## src/rtl/mem_sequencer.sv

```systemverilog
// mem_sequencer: LC-3b/LC-3X MEM-stage sequencer expanding instructions into 0-2 memory phases or a timed MUL/DIV slot.
// Optional memory watchdog enabled by defining MEM_TIMEOUT_EN.
module mem_sequencer #(
  parameter int DATA_WIDTH     = 16,
  parameter int MULDIV_CYCLES  = 16,
  parameter int TIMEOUT_CYCLES = 255
) (
  input  logic                  clk,
  input  logic                  rst,
  input  logic                  in_valid,
  output logic                  in_ready,
  input  logic [3:0]            in_opcode,
  input  logic [1:0]            in_lc3x,
  input  logic [DATA_WIDTH-1:0] in_addr,
  input  logic [DATA_WIDTH-1:0] in_wdata,
  input  logic [1:0]            in_byte_en,
  input  logic                  flush,
  output logic [DATA_WIDTH-1:0] mem_addr,
  output logic [DATA_WIDTH-1:0] mem_wdata,
  output logic [1:0]            mem_byte_enable,
  output logic                  mem_read,
  output logic                  mem_write,
  input  logic [DATA_WIDTH-1:0] mem_rdata,
  input  logic                  mem_resp,
  output logic                  stall,
  output logic                  out_valid,
  output logic [DATA_WIDTH-1:0] out_rdata,
  output logic                  timeout_err
);
  localparam int CW = $clog2(MULDIV_CYCLES);
  typedef enum logic [2:0] {IDLE, MEM1, MEM2, MD, DONE} state_t;
  typedef enum logic [2:0] {C_PASS, C_READ1, C_WRITE1, C_IND_RD, C_IND_WR, C_MD} cls_t;
  state_t state, state_n;
  cls_t cls, in_cls;
  logic [DATA_WIDTH-1:0] addr, wdata, ptr;
  logic [1:0] be;
  logic [CW-1:0] cnt;
  logic kill, accept, mem_busy, ind, to;
  assign accept   = in_valid && state == IDLE && !flush;
  assign mem_busy = state == MEM1 || state == MEM2;
  assign ind      = cls == C_IND_RD || cls == C_IND_WR;
  always_comb begin
    in_cls = C_PASS;
    case (in_opcode)
      4'b0110, 4'b0010, 4'b1111: in_cls = C_READ1;
      4'b0111, 4'b0011:          in_cls = C_WRITE1;
      4'b1010:                   in_cls = C_IND_RD;
      4'b1011:                   in_cls = C_IND_WR;
      4'b0001:                   in_cls = (in_lc3x == 2'b01 || in_lc3x == 2'b10) ? C_MD : C_PASS;
      default:                   in_cls = C_PASS;
    endcase
  end
  always_comb begin
    state_n = state;
    case (state)
      IDLE: if (accept) state_n = in_cls == C_MD ? MD : in_cls == C_PASS ? DONE : MEM1;
      MEM1: if (to) state_n = IDLE;
            else if (mem_resp) state_n = (kill || flush) ? IDLE : ind ? MEM2 : DONE;
      MEM2: if (to) state_n = IDLE;
            else if (mem_resp) state_n = (kill || flush) ? IDLE : DONE;
      MD:   state_n = flush ? IDLE : cnt == '0 ? DONE : MD;
      DONE: state_n = IDLE;
      default: state_n = IDLE;
    endcase
  end
  // Requests are pure decodes of registered state so they stay stable until resp.
  assign in_ready  = state == IDLE;
  assign stall     = state != IDLE;
  assign out_valid = state == DONE && !flush;
  assign mem_read  = (state == MEM1 && cls != C_WRITE1 && cls != C_MD && cls != C_PASS) ||
                     (state == MEM2 && cls == C_IND_RD);
  assign mem_write = (state == MEM1 && cls == C_WRITE1) || (state == MEM2 && cls == C_IND_WR);
  assign mem_addr  = state == MEM2 ? ptr : addr;
  assign mem_wdata = wdata;
  assign mem_byte_enable = mem_write ? be : 2'b11;
  always_ff @(posedge clk) begin
    if (rst) begin
      state     <= IDLE;
      cls       <= C_PASS;
      addr      <= '0;
      wdata     <= '0;
      be        <= '0;
      ptr       <= '0;
      out_rdata <= '0;
      kill      <= 1'b0;
      cnt       <= '0;
    end else begin
      state <= state_n;
      if (accept) begin
        cls   <= in_cls;
        addr  <= in_addr;
        wdata <= in_wdata;
        be    <= in_byte_en;
      end
      if (state == MEM1 && mem_resp) ptr <= mem_rdata;
      if (mem_read && mem_resp) out_rdata <= mem_rdata;
      kill <= state == IDLE ? 1'b0 : kill | (mem_busy & flush);
      cnt  <= accept ? CW'(MULDIV_CYCLES - 1) : state == MD ? cnt - 1'b1 : cnt;
    end
  end
`ifdef MEM_TIMEOUT_EN
  localparam int TW = $clog2(TIMEOUT_CYCLES + 1);
  logic [TW-1:0] wd;
  logic err;
  assign to = mem_busy && !mem_resp && wd == TW'(TIMEOUT_CYCLES - 1);
  assign timeout_err = err;
  always_ff @(posedge clk) begin
    if (rst) begin
      wd  <= '0;
      err <= 1'b0;
    end else begin
      wd  <= (mem_busy && state_n == state) ? wd + 1'b1 : '0;
      err <= err | to;
    end
  end
`else
  assign to = 1'b0;
  assign timeout_err = 1'b0;
`endif
endmodule
```

## config.mk

```make
export PLATFORM = ihp-sg13g2
export DESIGN_NAME = mem_sequencer
export DESIGN_NICKNAME = d
export VERILOG_FILES = /design/src/rtl/mem_sequencer.sv
export SDC_FILE = /design/constraint.sdc
export NUM_CORES = 1
export LEC_CHECK = 0
export BUFFER_PORTS_ARGS = -buffer_cell sg13g2_buf_2
export CORE_MARGIN = 17
export CORE_UTILIZATION = 57
export CTS_CLUSTER_SIZE = 4
export DETAILED_ROUTE_END_ITERATION = 12
export PLACE_DENSITY = 0.87
export SYNTH_ARGS = -nofsm -noshare
export SYNTH_HDL_FRONTEND = slang
export SYNTH_SLANG_ARGS = --single-unit
```

## constraint.sdc

```tcl
create_clock -name clk -period 2.3 [get_ports clk]
set_input_delay 0.115 -clock clk [delete_from_list [all_inputs] [get_ports clk]]
set_output_delay 0.115 -clock clk [all_outputs]
set_load 0.1 [all_outputs]
```

## ihp-sg13g2_excerpts/config.mk

```make
# Excerpt of ihp-sg13g2/config.mk
# The design's config.mk overrides what is set with ?=.
export DONT_USE_CELLS += \
sg13g2_lgcp_1 \
sg13g2_sighold \
sg13g2_slgcp_1 \
sg13g2_dfrbp_2
export MIN_ROUTING_LAYER    ?= Metal2
export MAX_ROUTING_LAYER    ?= Metal5
```

## ihp-sg13g2_excerpts/tech.lef

```lef
# Excerpt of ihp-sg13g2/lef/sg13g2_tech.lef
LAYER Metal1
  TYPE ROUTING ;
  DIRECTION HORIZONTAL ;
  PITCH 0.42 ;
  WIDTH 0.16 ;
END Metal1
LAYER Metal2
  TYPE ROUTING ;
  DIRECTION VERTICAL ;
  PITCH 0.48 ;
  WIDTH 0.20 ;
END Metal2
LAYER Metal3
  TYPE ROUTING ;
  DIRECTION HORIZONTAL ;
  PITCH 0.42 ;
  WIDTH 0.20 ;
END Metal3
LAYER Metal4
  TYPE ROUTING ;
  DIRECTION VERTICAL ;
  PITCH 0.48 ;
  WIDTH 0.20 ;
END Metal4
LAYER Metal5
  TYPE ROUTING ;
  DIRECTION HORIZONTAL ;
  PITCH 0.42 ;
  WIDTH 0.20 ;
END Metal5
# Excerpt of ihp-sg13g2/lef/sg13g2_stdcell.lef
SITE CoreSite
  CLASS CORE ;
  SIZE 0.48 BY 3.78 ;
END CoreSite
```

## ihp-sg13g2_excerpts/setRC.tcl

```tcl
# Excerpt of ihp-sg13g2/setRC.tcl
# Resistance in kohm and capacitance in pF, per um of wire. Final timing uses extracted values instead.
set_layer_rc -layer Metal2 -resistance 2.53519E-03 -capacitance 1.69121E-04
set_layer_rc -layer Metal3 -resistance 1.54329E-03 -capacitance 1.82832E-04
set_layer_rc -layer Metal4 -resistance 6.31424E-04 -capacitance 1.66454E-04
set_layer_rc -layer Metal5 -resistance 6.84051E-04 -capacitance 8.57431E-05
set_wire_rc -signal -resistance 2.07259E-03 -capacitance 1.73072E-04
set_wire_rc -clock -resistance 2.48603E-03 -capacitance 1.44812E-04
```

## ihp-sg13g2_excerpts/cells.lib

```liberty
/* Parts of the Liberty data used for synthesis and timing (excerpt, values as in the source).
   Cells: for some kinds of gate, the type with the most instances after synthesis. Some cells of
   the worst setup path after layout are included. Delay tables are given for some arcs of that
   path. The other tables are samples, cut to their first index points. Other cells, attributes and
   tables are omitted. */
/* ihp-sg13g2/lib/sg13g2_stdcell_typ_1p20V_25C.lib */
library (sg13g2_stdcell_typ_1p20V_25C) {
  delay_model : table_lookup;
  capacitive_load_unit (1,pf);
  leakage_power_unit : "1pW";
  time_unit : "1ns";
  voltage_unit : "1V";
  nom_temperature : 25;
  nom_voltage : 1.2;
  operating_conditions (sg13g2_stdcell_typ_1p20V_25C) {
    process : 1;
    temperature : 25;
    voltage : 1.2;
  }
  power_lut_template (POWER_7x7ds1) {
    variable_1 : input_transition_time;
    variable_2 : total_output_net_capacitance;
  }
  lu_table_template (TIMING_DELAY_7x7ds1) {
    variable_1 : input_net_transition;
    variable_2 : total_output_net_capacitance;
  }
  power_lut_template (passive_POWER_7x1ds1) {
    variable_1 : input_transition_time;
  }
  cell (sg13g2_a21oi_1) {
    area : 9.072;
    cell_leakage_power : 114.477;
    pin (Y) {
      direction : "output";
      function : "!((A1*A2)+B1)";
      max_capacitance : 0.3;
    }
    pin (A1) {
      direction : "input";
      capacitance : 0.00301392;
      rise_capacitance : 0.00298592;
      fall_capacitance : 0.00304192;
    }
    pin (A2) {
      direction : "input";
      capacitance : 0.00304949;
      rise_capacitance : 0.00309582;
      fall_capacitance : 0.00300316;
    }
    pin (B1) {
      direction : "input";
      capacitance : 0.00287829;
      rise_capacitance : 0.0029488;
      fall_capacitance : 0.00280779;
    }
  }
  cell (sg13g2_dfrbpq_1) {
    area : 48.9888;
    cell_leakage_power : 510.516;
    pin (Q) {
      direction : "output";
      function : "IQ";
      max_capacitance : 0.3;
    }
    pin (CLK) {
      direction : "input";
      capacitance : 0.00276968;
      rise_capacitance : 0.00296935;
      fall_capacitance : 0.00253673;
      internal_power () {
        rise_power (passive_POWER_7x1ds1) {
          index_1 ("0.0186, 0.0966");
          values ( \
            "0.0110468, 0.0106605" \
          );
        }
      }
    }
    pin (D) {
      direction : "input";
      capacitance : 0.00141962;
      rise_capacitance : 0.00140953;
      fall_capacitance : 0.00142972;
    }
    pin (RESET_B) {
      direction : "input";
      capacitance : 0.00508666;
      rise_capacitance : 0.00509659;
      fall_capacitance : 0.00507838;
    }
    ff (IQ,IQN) {
      clear : "RESET_B'";
      clocked_on : "CLK";
      next_state : "D";
    }
  }
  cell (sg13g2_nand2_1) {
    area : 7.2576;
    cell_leakage_power : 81.2456;
    pin (Y) {
      direction : "output";
      function : "!(A*B)";
      max_capacitance : 0.3;
      internal_power () {
        related_pin : "B";
        rise_power (POWER_7x7ds1) {
          index_1 ("0.0186, 0.0966");
          index_2 ("0.001, 0.0234, 0.039");
          values ( \
            "0.00191815, 0.00206323, 0.00203896", \
            "0.00176814, 0.00192937, 0.00193448" \
          );
        }
      }
    }
    pin (A) {
      direction : "input";
      capacitance : 0.00288593;
      rise_capacitance : 0.00292764;
      fall_capacitance : 0.00284422;
    }
    pin (B) {
      direction : "input";
      capacitance : 0.00297812;
      rise_capacitance : 0.00309603;
      fall_capacitance : 0.0028602;
    }
  }
  cell (sg13g2_nand2_2) {
    area : 10.8864;
    pin (Y) {
      direction : "output";
      function : "!(A*B)";
      max_capacitance : 0.6;
      timing () {
        related_pin : "A";
        timing_sense : negative_unate;
        timing_type : combinational;
        cell_fall (TIMING_DELAY_7x7ds1) {
          index_1 ("0.0186, 0.0966, 0.174, 0.3294, 0.6408, 1.263, 2.5074");
          index_2 ("0.001, 0.0468, 0.078, 0.1296, 0.216, 0.36, 0.6");
          values ( \
            "0.027759, 0.128487, 0.194985, 0.3049, 0.488909, 0.795165, 1.30555", \
            "0.0486642, 0.169885, 0.237191, 0.347275, 0.531201, 0.837848, 1.34838", \
            "0.0604594, 0.205843, 0.277278, 0.388975, 0.572965, 0.879277, 1.39052", \
            "0.0763355, 0.262417, 0.345925, 0.467489, 0.655471, 0.962134, 1.4726", \
            "0.099341, 0.346731, 0.452737, 0.598365, 0.809961, 1.12933, 1.64114", \
            "0.131764, 0.467953, 0.607116, 0.796369, 1.05556, 1.42464, 1.97195", \
            "0.178595, 0.631576, 0.82412, 1.07624, 1.41814, 1.88283, 2.53313" \
          );
        }
      }
    }
    pin (A) {
      direction : "input";
      capacitance : 0.00559162;
      rise_capacitance : 0.00568422;
      fall_capacitance : 0.00549903;
    }
    pin (B) {
      direction : "input";
      capacitance : 0.00571313;
      rise_capacitance : 0.00595231;
      fall_capacitance : 0.00547395;
    }
  }
  cell (sg13g2_nor2b_1) {
    area : 9.072;
    cell_leakage_power : 130.258;
    pin (Y) {
      direction : "output";
      function : "!(A+!B_N)";
      max_capacitance : 0.3;
    }
    pin (A) {
      direction : "input";
      capacitance : 0.00292348;
      rise_capacitance : 0.00299738;
      fall_capacitance : 0.00284958;
    }
    pin (B_N) {
      direction : "input";
      capacitance : 0.00226593;
      rise_capacitance : 0.00229613;
      fall_capacitance : 0.00223574;
    }
  }
  cell (sg13g2_nor3_2) {
    area : 16.3296;
    pin (Y) {
      direction : "output";
      function : "!(A+B+C)";
      max_capacitance : 0.6;
      timing () {
        related_pin : "C";
        timing_sense : negative_unate;
        timing_type : combinational;
        cell_rise (TIMING_DELAY_7x7ds1) {
          index_1 ("0.0186, 0.0966, 0.174, 0.3294, 0.6408, 1.263, 2.5074");
          index_2 ("0.001, 0.0468, 0.078, 0.1296, 0.216, 0.36, 0.6");
          values ( \
            "0.0462979, 0.253526, 0.390759, 0.617562, 0.997037, 1.62928, 2.68308", \
            "0.0695274, 0.282839, 0.420789, 0.648393, 1.02916, 1.66096, 2.71514", \
            "0.0837911, 0.313448, 0.451341, 0.678827, 1.05892, 1.69223, 2.74592", \
            "0.103388, 0.372808, 0.514885, 0.74282, 1.1224, 1.75539, 2.80949", \
            "0.131708, 0.469908, 0.631673, 0.872589, 1.25616, 1.88833, 2.94145", \
            "0.171893, 0.606864, 0.806901, 1.08925, 1.50625, 2.1514, 3.20189", \
            "0.229713, 0.794729, 1.05377, 1.40776, 1.91268, 2.63493, 3.73142" \
          );
        }
      }
    }
    pin (A) {
      direction : "input";
      capacitance : 0.00575969;
      rise_capacitance : 0.00569391;
      fall_capacitance : 0.00582547;
    }
    pin (B) {
      direction : "input";
      capacitance : 0.0057518;
      rise_capacitance : 0.00575015;
      fall_capacitance : 0.00575344;
    }
    pin (C) {
      direction : "input";
      capacitance : 0.00557185;
      rise_capacitance : 0.00574315;
      fall_capacitance : 0.00540054;
    }
  }
}
```

### Word-level counts from Yosys, hierarchy flattened

Cells that the tools add are included.

* input port bits: 61
* register bits: 77
* output and inout bits: 56
* logic and storage cells: 80

* add/sub/neg operators: 1
* reductions and logical operators: 28
* bitwise logic cells: 2
* equality and inequality tests: 23
* mux-type cells: 17

Operators with widths (count)
* 3-bit two-way mux: 11
* 16-bit two-way mux: 1
* 3-bit case mux with 5 select lines: 1
* 3-bit by 2-bit equality test with 1-bit output (second input constant): 4
* 4-bit equality test (second input constant): 3
* 3-bit case mux with 4 select lines: 1
* 1-bit logical AND: 11
* 3-bit equality test (second input constant): 3
* 4-bit by 2-bit equality test with 1-bit output (second input constant): 2
* 4-bit by 3-bit equality test with 1-bit output (second input constant): 2
* 4-bit two-way mux: 2
* 3-bit logical NOT: 2
* 1-bit logical OR: 6
* 3-bit nonzero test: 2
* 4-bit by 1-bit equality test with 1-bit output (second input constant): 1
* 4-bit logical NOT: 1
* 2-bit inequality test (second input constant): 2
* 2-bit OR reduction: 2
* 4-bit by 1-bit subtractor with 4-bit output (second input constant): 1
* 3-bit by 1-bit equality test with 1-bit output (second input constant): 1
* 3-bit by 2-bit inequality test with 1-bit output (second input constant): 1
* 3-bit inequality test (second input constant): 1
* 3-bit AND reduction: 1
* 3-bit OR reduction: 1
* 8 further kinds: 8

### Depth between registers and ports, before layout

* depth after elaboration: 9
* mapped depth: 7
* depth with buffers taken out: 4

### Worst setup path after synthesis

OpenSTA, ideal clock, no wires.

* kind: register to output
* start: register state[0]
* end: output mem_byte_enable[0]
* arrival: 2.365 ns
* data required time: 2.185 ns
* buffers on the path: 1
* stages on the path, launching flop included: 6
* path slack: -0.180 ns
* cell sequence: dfrbpq_1 > buf_16 > nor2b_2 > a22oi_1 > nor3_1 > nand2b_1

* word-level cells in the longest chain between the ends: 4
* elaborated cells on any way between the ends: 6
* classes of those cells: 2 x eq/ne; 1 x mux; 3 x reduce/logical

RTL lines
* start, declared: RTL line 33 `state_t state, state_n;`
* start signal, assigned: RTL line 88 `state <= state_n;`
* 3-bit by 1-bit equality test with 1-bit output or 3-bit by 2-bit equality test with 1-bit output (tied branches): RTL line 72 `assign mem_write = (state == MEM1 && cls == C_WRITE1) || (state == MEM2 && cls == C_IND_WR);`
* 1-bit logical AND: RTL line 72
* 1-bit logical OR *: RTL line 72
* named net mem_write: RTL line 22 `output logic mem_write,`
* 2-bit two-way mux *: RTL line 75 `assign mem_byte_enable = mem_write ? be : 2'b11;`
* end, declared: RTL line 20 `output logic [1:0] mem_byte_enable,`

Mark *: on every way through the listed nets, which the timed path passes. The rest lies on a longest branch.

### Worst setup path after layout

* start: register state[1]
* end: register wdata[1], in the netlist mem_wdata[1]

* word-level cells in the longest chain between the ends: 3

RTL lines
* 3-bit logical NOT: RTL line 39 `assign accept = in_valid && state == IDLE && !flush;`
* 1-bit logical AND (2 in series): RTL line 39
* end signal, assigned: RTL line 92 `wdata <= in_wdata;`
* end, declared: RTL line 35 `logic [DATA_WIDTH-1:0] addr, wdata, ptr;`

Every way passes these cells.
A chain may end at the register's enable or synchronous reset.

### Cells and area after synthesis, for the excerpt's cell types

Instances and area
* nand2_1: count 103, total area 747.5 sq um
* dfrbpq_1: count 77, total area 3772.1 sq um
* a21oi_1: count 63, total area 571.5 sq um
* nor2b_1: count 40, total area 362.9 sq um
* nor3_2: count 2, total area 32.7 sq um
* nand2_2: count 1, total area 10.9 sq um
* other types (26): count 128, total area 1622.0 sq um
* all cells: count 414, total area 7119.6 sq um

### Cell delays on the worst setup path of the routed design

With extracted wires. A load is pins plus wire; the timer also models wire resistance, so a delay can differ from the table's value at that load.

* kind: register to register
* launch clock arrival: 0.3324 ns

Arcs
* dfrbpq_1: arc CLK to Q, transitions rise to fall, wire delay to the input 0.0000 ns, input slew 0.0322 ns, output load 0.0198 pF, arc delay 0.2069 ns
* buf_1: arc A to X, transitions fall to fall, wire delay to the input 0.0001 ns, input slew 0.0686 ns, output load 0.0380 pF, arc delay 0.1621 ns
* nor3_2: arc C to Y, transitions fall to rise, wire delay to the input 0.0003 ns, input slew 0.1227 ns, output load 0.0307 pF, arc delay 0.2157 ns
* nand2_2: arc A to Y, transitions rise to fall, wire delay to the input 0.0006 ns, input slew 0.2265 ns, output load 0.0144 pF, arc delay 0.1124 ns
* buf_1: arc A to X, transitions fall to fall, wire delay to the input 0.0001 ns, input slew 0.0845 ns, output load 0.0307 pF, arc delay 0.1530 ns
* buf_1: arc A to X, transitions fall to fall, wire delay to the input 0.0003 ns, input slew 0.1011 ns, output load 0.0233 pF, arc delay 0.1430 ns
* buf_1: arc A to X, transitions fall to fall, wire delay to the input 0.0002 ns, input slew 0.0791 ns, output load 0.0318 pF, arc delay 0.1530 ns
* nand2_1: arc B to Y, transitions fall to rise, wire delay to the input 0.0004 ns, input slew 0.1043 ns, output load 0.0050 pF, arc delay 0.0684 ns
* a21oi_1: arc A2 to Y, transitions rise to fall, wire delay to the input 0.0000 ns, input slew 0.0490 ns, output load 0.0036 pF, arc delay 0.0663 ns
* dlygate4sd3_1: arc A to X, transitions fall to fall, wire delay to the input 0.0000 ns, input slew 0.0460 ns, output load 0.0036 pF, arc delay 0.3833 ns

* arrival: 1.9985 ns
* data required time: 2.5168 ns
* path slack: 0.5183 ns

==> flow_metrics.py <==
metrics = {
    "outcome": {
        "status": "finished, violations left",
        "failed_checks": "max-fanout violations",
    },
    "global_route": {
        "track_usage_pct": 11.1,
        "grt_pass1_wl_um": 26500,
        "gr-total-overflow": 0,
        "grt_max_degree": 17,
        "grt_antenna_before_repair": 0,
        "grt_pass1_vias": 3799,
    },
    "clock_network": {
        "hold_buffers": 52,
        "cts_tree": "built",
        "clock-sinks": 77,
        "cts_buffers": 17,
        "cts_root_buffer": "buf_4",
        "postCtsSetupBuffers": 0,
        "htree_levels": 4,
        "cts_resized": 0,
        "cts_buffer_depth": 2,
        "clk_latency_ns": 0.33,
        "clk_pin_slew_ns": 0.03,
    },
    "timing": {
        "drv_fanout": 1,
        "period_share_pct": 77.5,
        "setup_violations": 0,
        "slew_viol_final": 0,
        "fin_setup_tns_ns": 0,
        "finClkSkew_ns": 0.00238,
        "timing.slew.headroom_pct": 88.4,
        "final.min_clock_period_ns": 1.78,
        "worstMarginPinSlew_ns": 0.291,
        "fmax_mhz": 561,
        "rsz0062_at_grt": "no",
        "hold_viol": 0,
    },
    "worst_hold_path": {
        "hold_path_class": "in2reg",
    },
    "placed_design": {
        "dp_hpwl_um": 12100,
        "placed_cell_area_um2": 8650,
        "portBuffers": 115,
        "routabilityCongestion": 0.548,
    },
    "worst_setup_path": {
        "cp-end-kind": "flip-flop",
        "path_cells": "buf_1 > nor3_2 > nand2_2 > buf_1 > buf_1 > buf_1 > nand2_1 > a21oi_1 > dlygate4sd3_1",
        "crit_start": "state[1]$_SDFFE_PP0P_",
        "cp_slowest_cell": "dlygate4sd3_1",
        "critPathArrivalTime_ns": 2.00,
        "critPathMostFrequentCell": "buf_1",
        "slowest_delay_ns": 0.38,
        "crit_type": "reg2reg",
        "worstPathRequired_ns": 2.52,
        "crit_end": "mem_wdata[1]$_SDFFE_PP0P_",
        "timing.rr.start": "state[1]$_SDFFE_PP0P_",
        "rrSetupSlack_ns": 0.52,
        "r2r_end": "mem_wdata[1]$_SDFFE_PP0P_",
        "worst_setup_path_start_kind": "flip-flop",
        "r2r_cells": 9,
        "path_max_fanout": 8,
    },
    "die": {
        "die_w_um": 146,
        "die-area_um2": 21200,
        "row_count": 29,
        "taps": 0,
        "die_h_um": 146,
        "core_um2": 12200,
        "initial_core_util_pct": 58.3,
        "io_pins": 117,
    },
    "routing": {
        "ant_nets": 0,
        "drc": 0,
        "vias_per_cell": 5.52,
        "wl_per_cell_um": 24.7,
        "num_vias": 3778,
        "wirelength_um": 17000,
        "drt_iter0_markers": 238,
        "dr.pass1.iters": 4,
    },
    "cells_and_area": {
        "drive_above_1_share_pct": 21.3,
        "most-common-layout-cells": "buf_2, nand2_1, dfrbpq_1, tiehi, a21oi_1",
        "postLayoutCellArea_um2": 9900,
        "fin_util_pct": 81.1,
        "final_common_cell": "buf_2",
        "nNetsFinal": 745,
        "area_delta_synth_final_pct": 39.1,
        "diodes": 0,
    },
    "synth": {
        "ys_seq_elements": 77,
        "avgSynthCellArea_um2": 17.2,
        "synth_compound_gate_area_share_pct": 9.61,
        "syn_inst": 414,
        "synth-simple-area-share_pct": 21.8,
        "synth.distinct_cells": 32,
        "synth_comb_area_leader": "simple AND/OR/NAND/NOR gates",
        "synth_top_flop_cell": "dfrbpq_1",
        "synthXorXnorAreaFrac_pct": 1.22,
        "ys_seq_area_share_pct": 53.0,
        "yosys_warnings": 1,
        "synthMuxAreaShare_pct": 8.82,
        "syn_area_um2": 7120,
    },
    "run": {
        "maxCapViolCount": 0,
    },
    "power_and_ir_drop": {
        "power_mw": 4.24,
        "power.density_nw_per_um2": 428,
        "ir_worst_vdd_uv": 4790,
        "leakagePower_nw": 217,
    },
}
[registers in the layout, indices dropped and copies added (netlist names)]
signal / cells
addr: 16
be: 2
cls: 3
cnt: 4
kill: 1
mem_wdata: 16
out_rdata: 16
ptr: 16
state: 3
[per-stage QoR]
step	cells	setup slack (ns)	hold slack [ns]
after global routing	685	0.392	0.0969
after detailed placement	613	0.842	0.287
after global placement	613	0.943	0.284
after floorplan	490	0.425	0.221
after CTS	685	0.547	0.0911
final	685	0.518	0.107
[synth_stat cells, types with 2 or more instances]
library cell,count,area share (%)
inv_1,7,0.54
nor2b_1,40,5.1
a221oi_1,2,0.41
or3_1,3,0.54
and2_1,4,0.51
a21oi_1,63,8.0
buf_2,4,0.51
buf_1,18,1.8
nor3_2,2,0.46
nand2_1,103,10
nor4_1,6,0.92
nor2_1,3,0.31
nand3b_1,2,0.36
dfrbpq_1,77,53
nand3_1,4,0.51
nand2b_1,4,0.51
a22oi_1,3,0.46
xor2_1,2,0.41
mux2_1,28,7.1
nor3_1,9,1.1
nor2b_2,3,0.54
or2_1,2,0.25
o21ai_1,4,0.51
mux2_2,6,1.7
xnor2_1,4,0.82
buf_8,5,1.7
[layer usage]
metal   track usage (%)  share of wire [%]  up-vias  routed length [um]
Metal5                0                  0        -                   0
Metal2             31.3                 56     1753                9470
Metal4            0.325                4.7        0                 790
Metal1                -                  -     1906                   -
Metal3             15.0                 39      119                6690
[cell families after synthesis]
group,count (synthesis)
other cells,2
compound gates,73
flops,77
xor+xnor,6
simple gates,186
mux,34
buf+inv,36
[power by group]
part	switching [mW]	total, mW	internal, mW
logic	0.843	1.25	0.407
registers	0.0780	2.11	2.04
clock network	0.344	0.872	0.528
total	1.26	4.24	2.97
[critical path, delay by kind of cell (launching register included)]
kind | cells | cell delay [ns]
buffers and inverters | 5 | 0.98
DFF | 1 | 0.21
and+or+nand+nor | 3 | 0.40
AOI/OAI and AO/OA | 1 | 0.07
[cell type report]
class	count	area, um2
clock buffers	17	392
clock inverters	3	16.3
fillers	480	2300
inverters	7	38.1
multi-input cells	299	2960
flip-flops and latches	77	3770
tie cells	78	566
repair buffers	204	2160
[how the worst min path moves through the flow]
stage	from	endpoint	slack, ns	cells past startpoint
final	in_opcode[3]	cls[0]$_SDFFE_PP0P_	0.11	4
after detailed placement	in_wdata[1]	mem_wdata[1]$_SDFFE_PP0P_	0.29	3
after floorplan	in_addr[0]	addr[0]$_SDFFE_PP0P_	0.22	2
after global placement	in_wdata[1]	mem_wdata[1]$_SDFFE_PP0P_	0.28	3
after CTS	in_opcode[3]	cls[2]$_SDFFE_PP0P_	0.09	5
after global routing	in_opcode[3]	cls[2]$_SDFFE_PP0P_	0.1	5
Power figures use the tool's default switching activity.
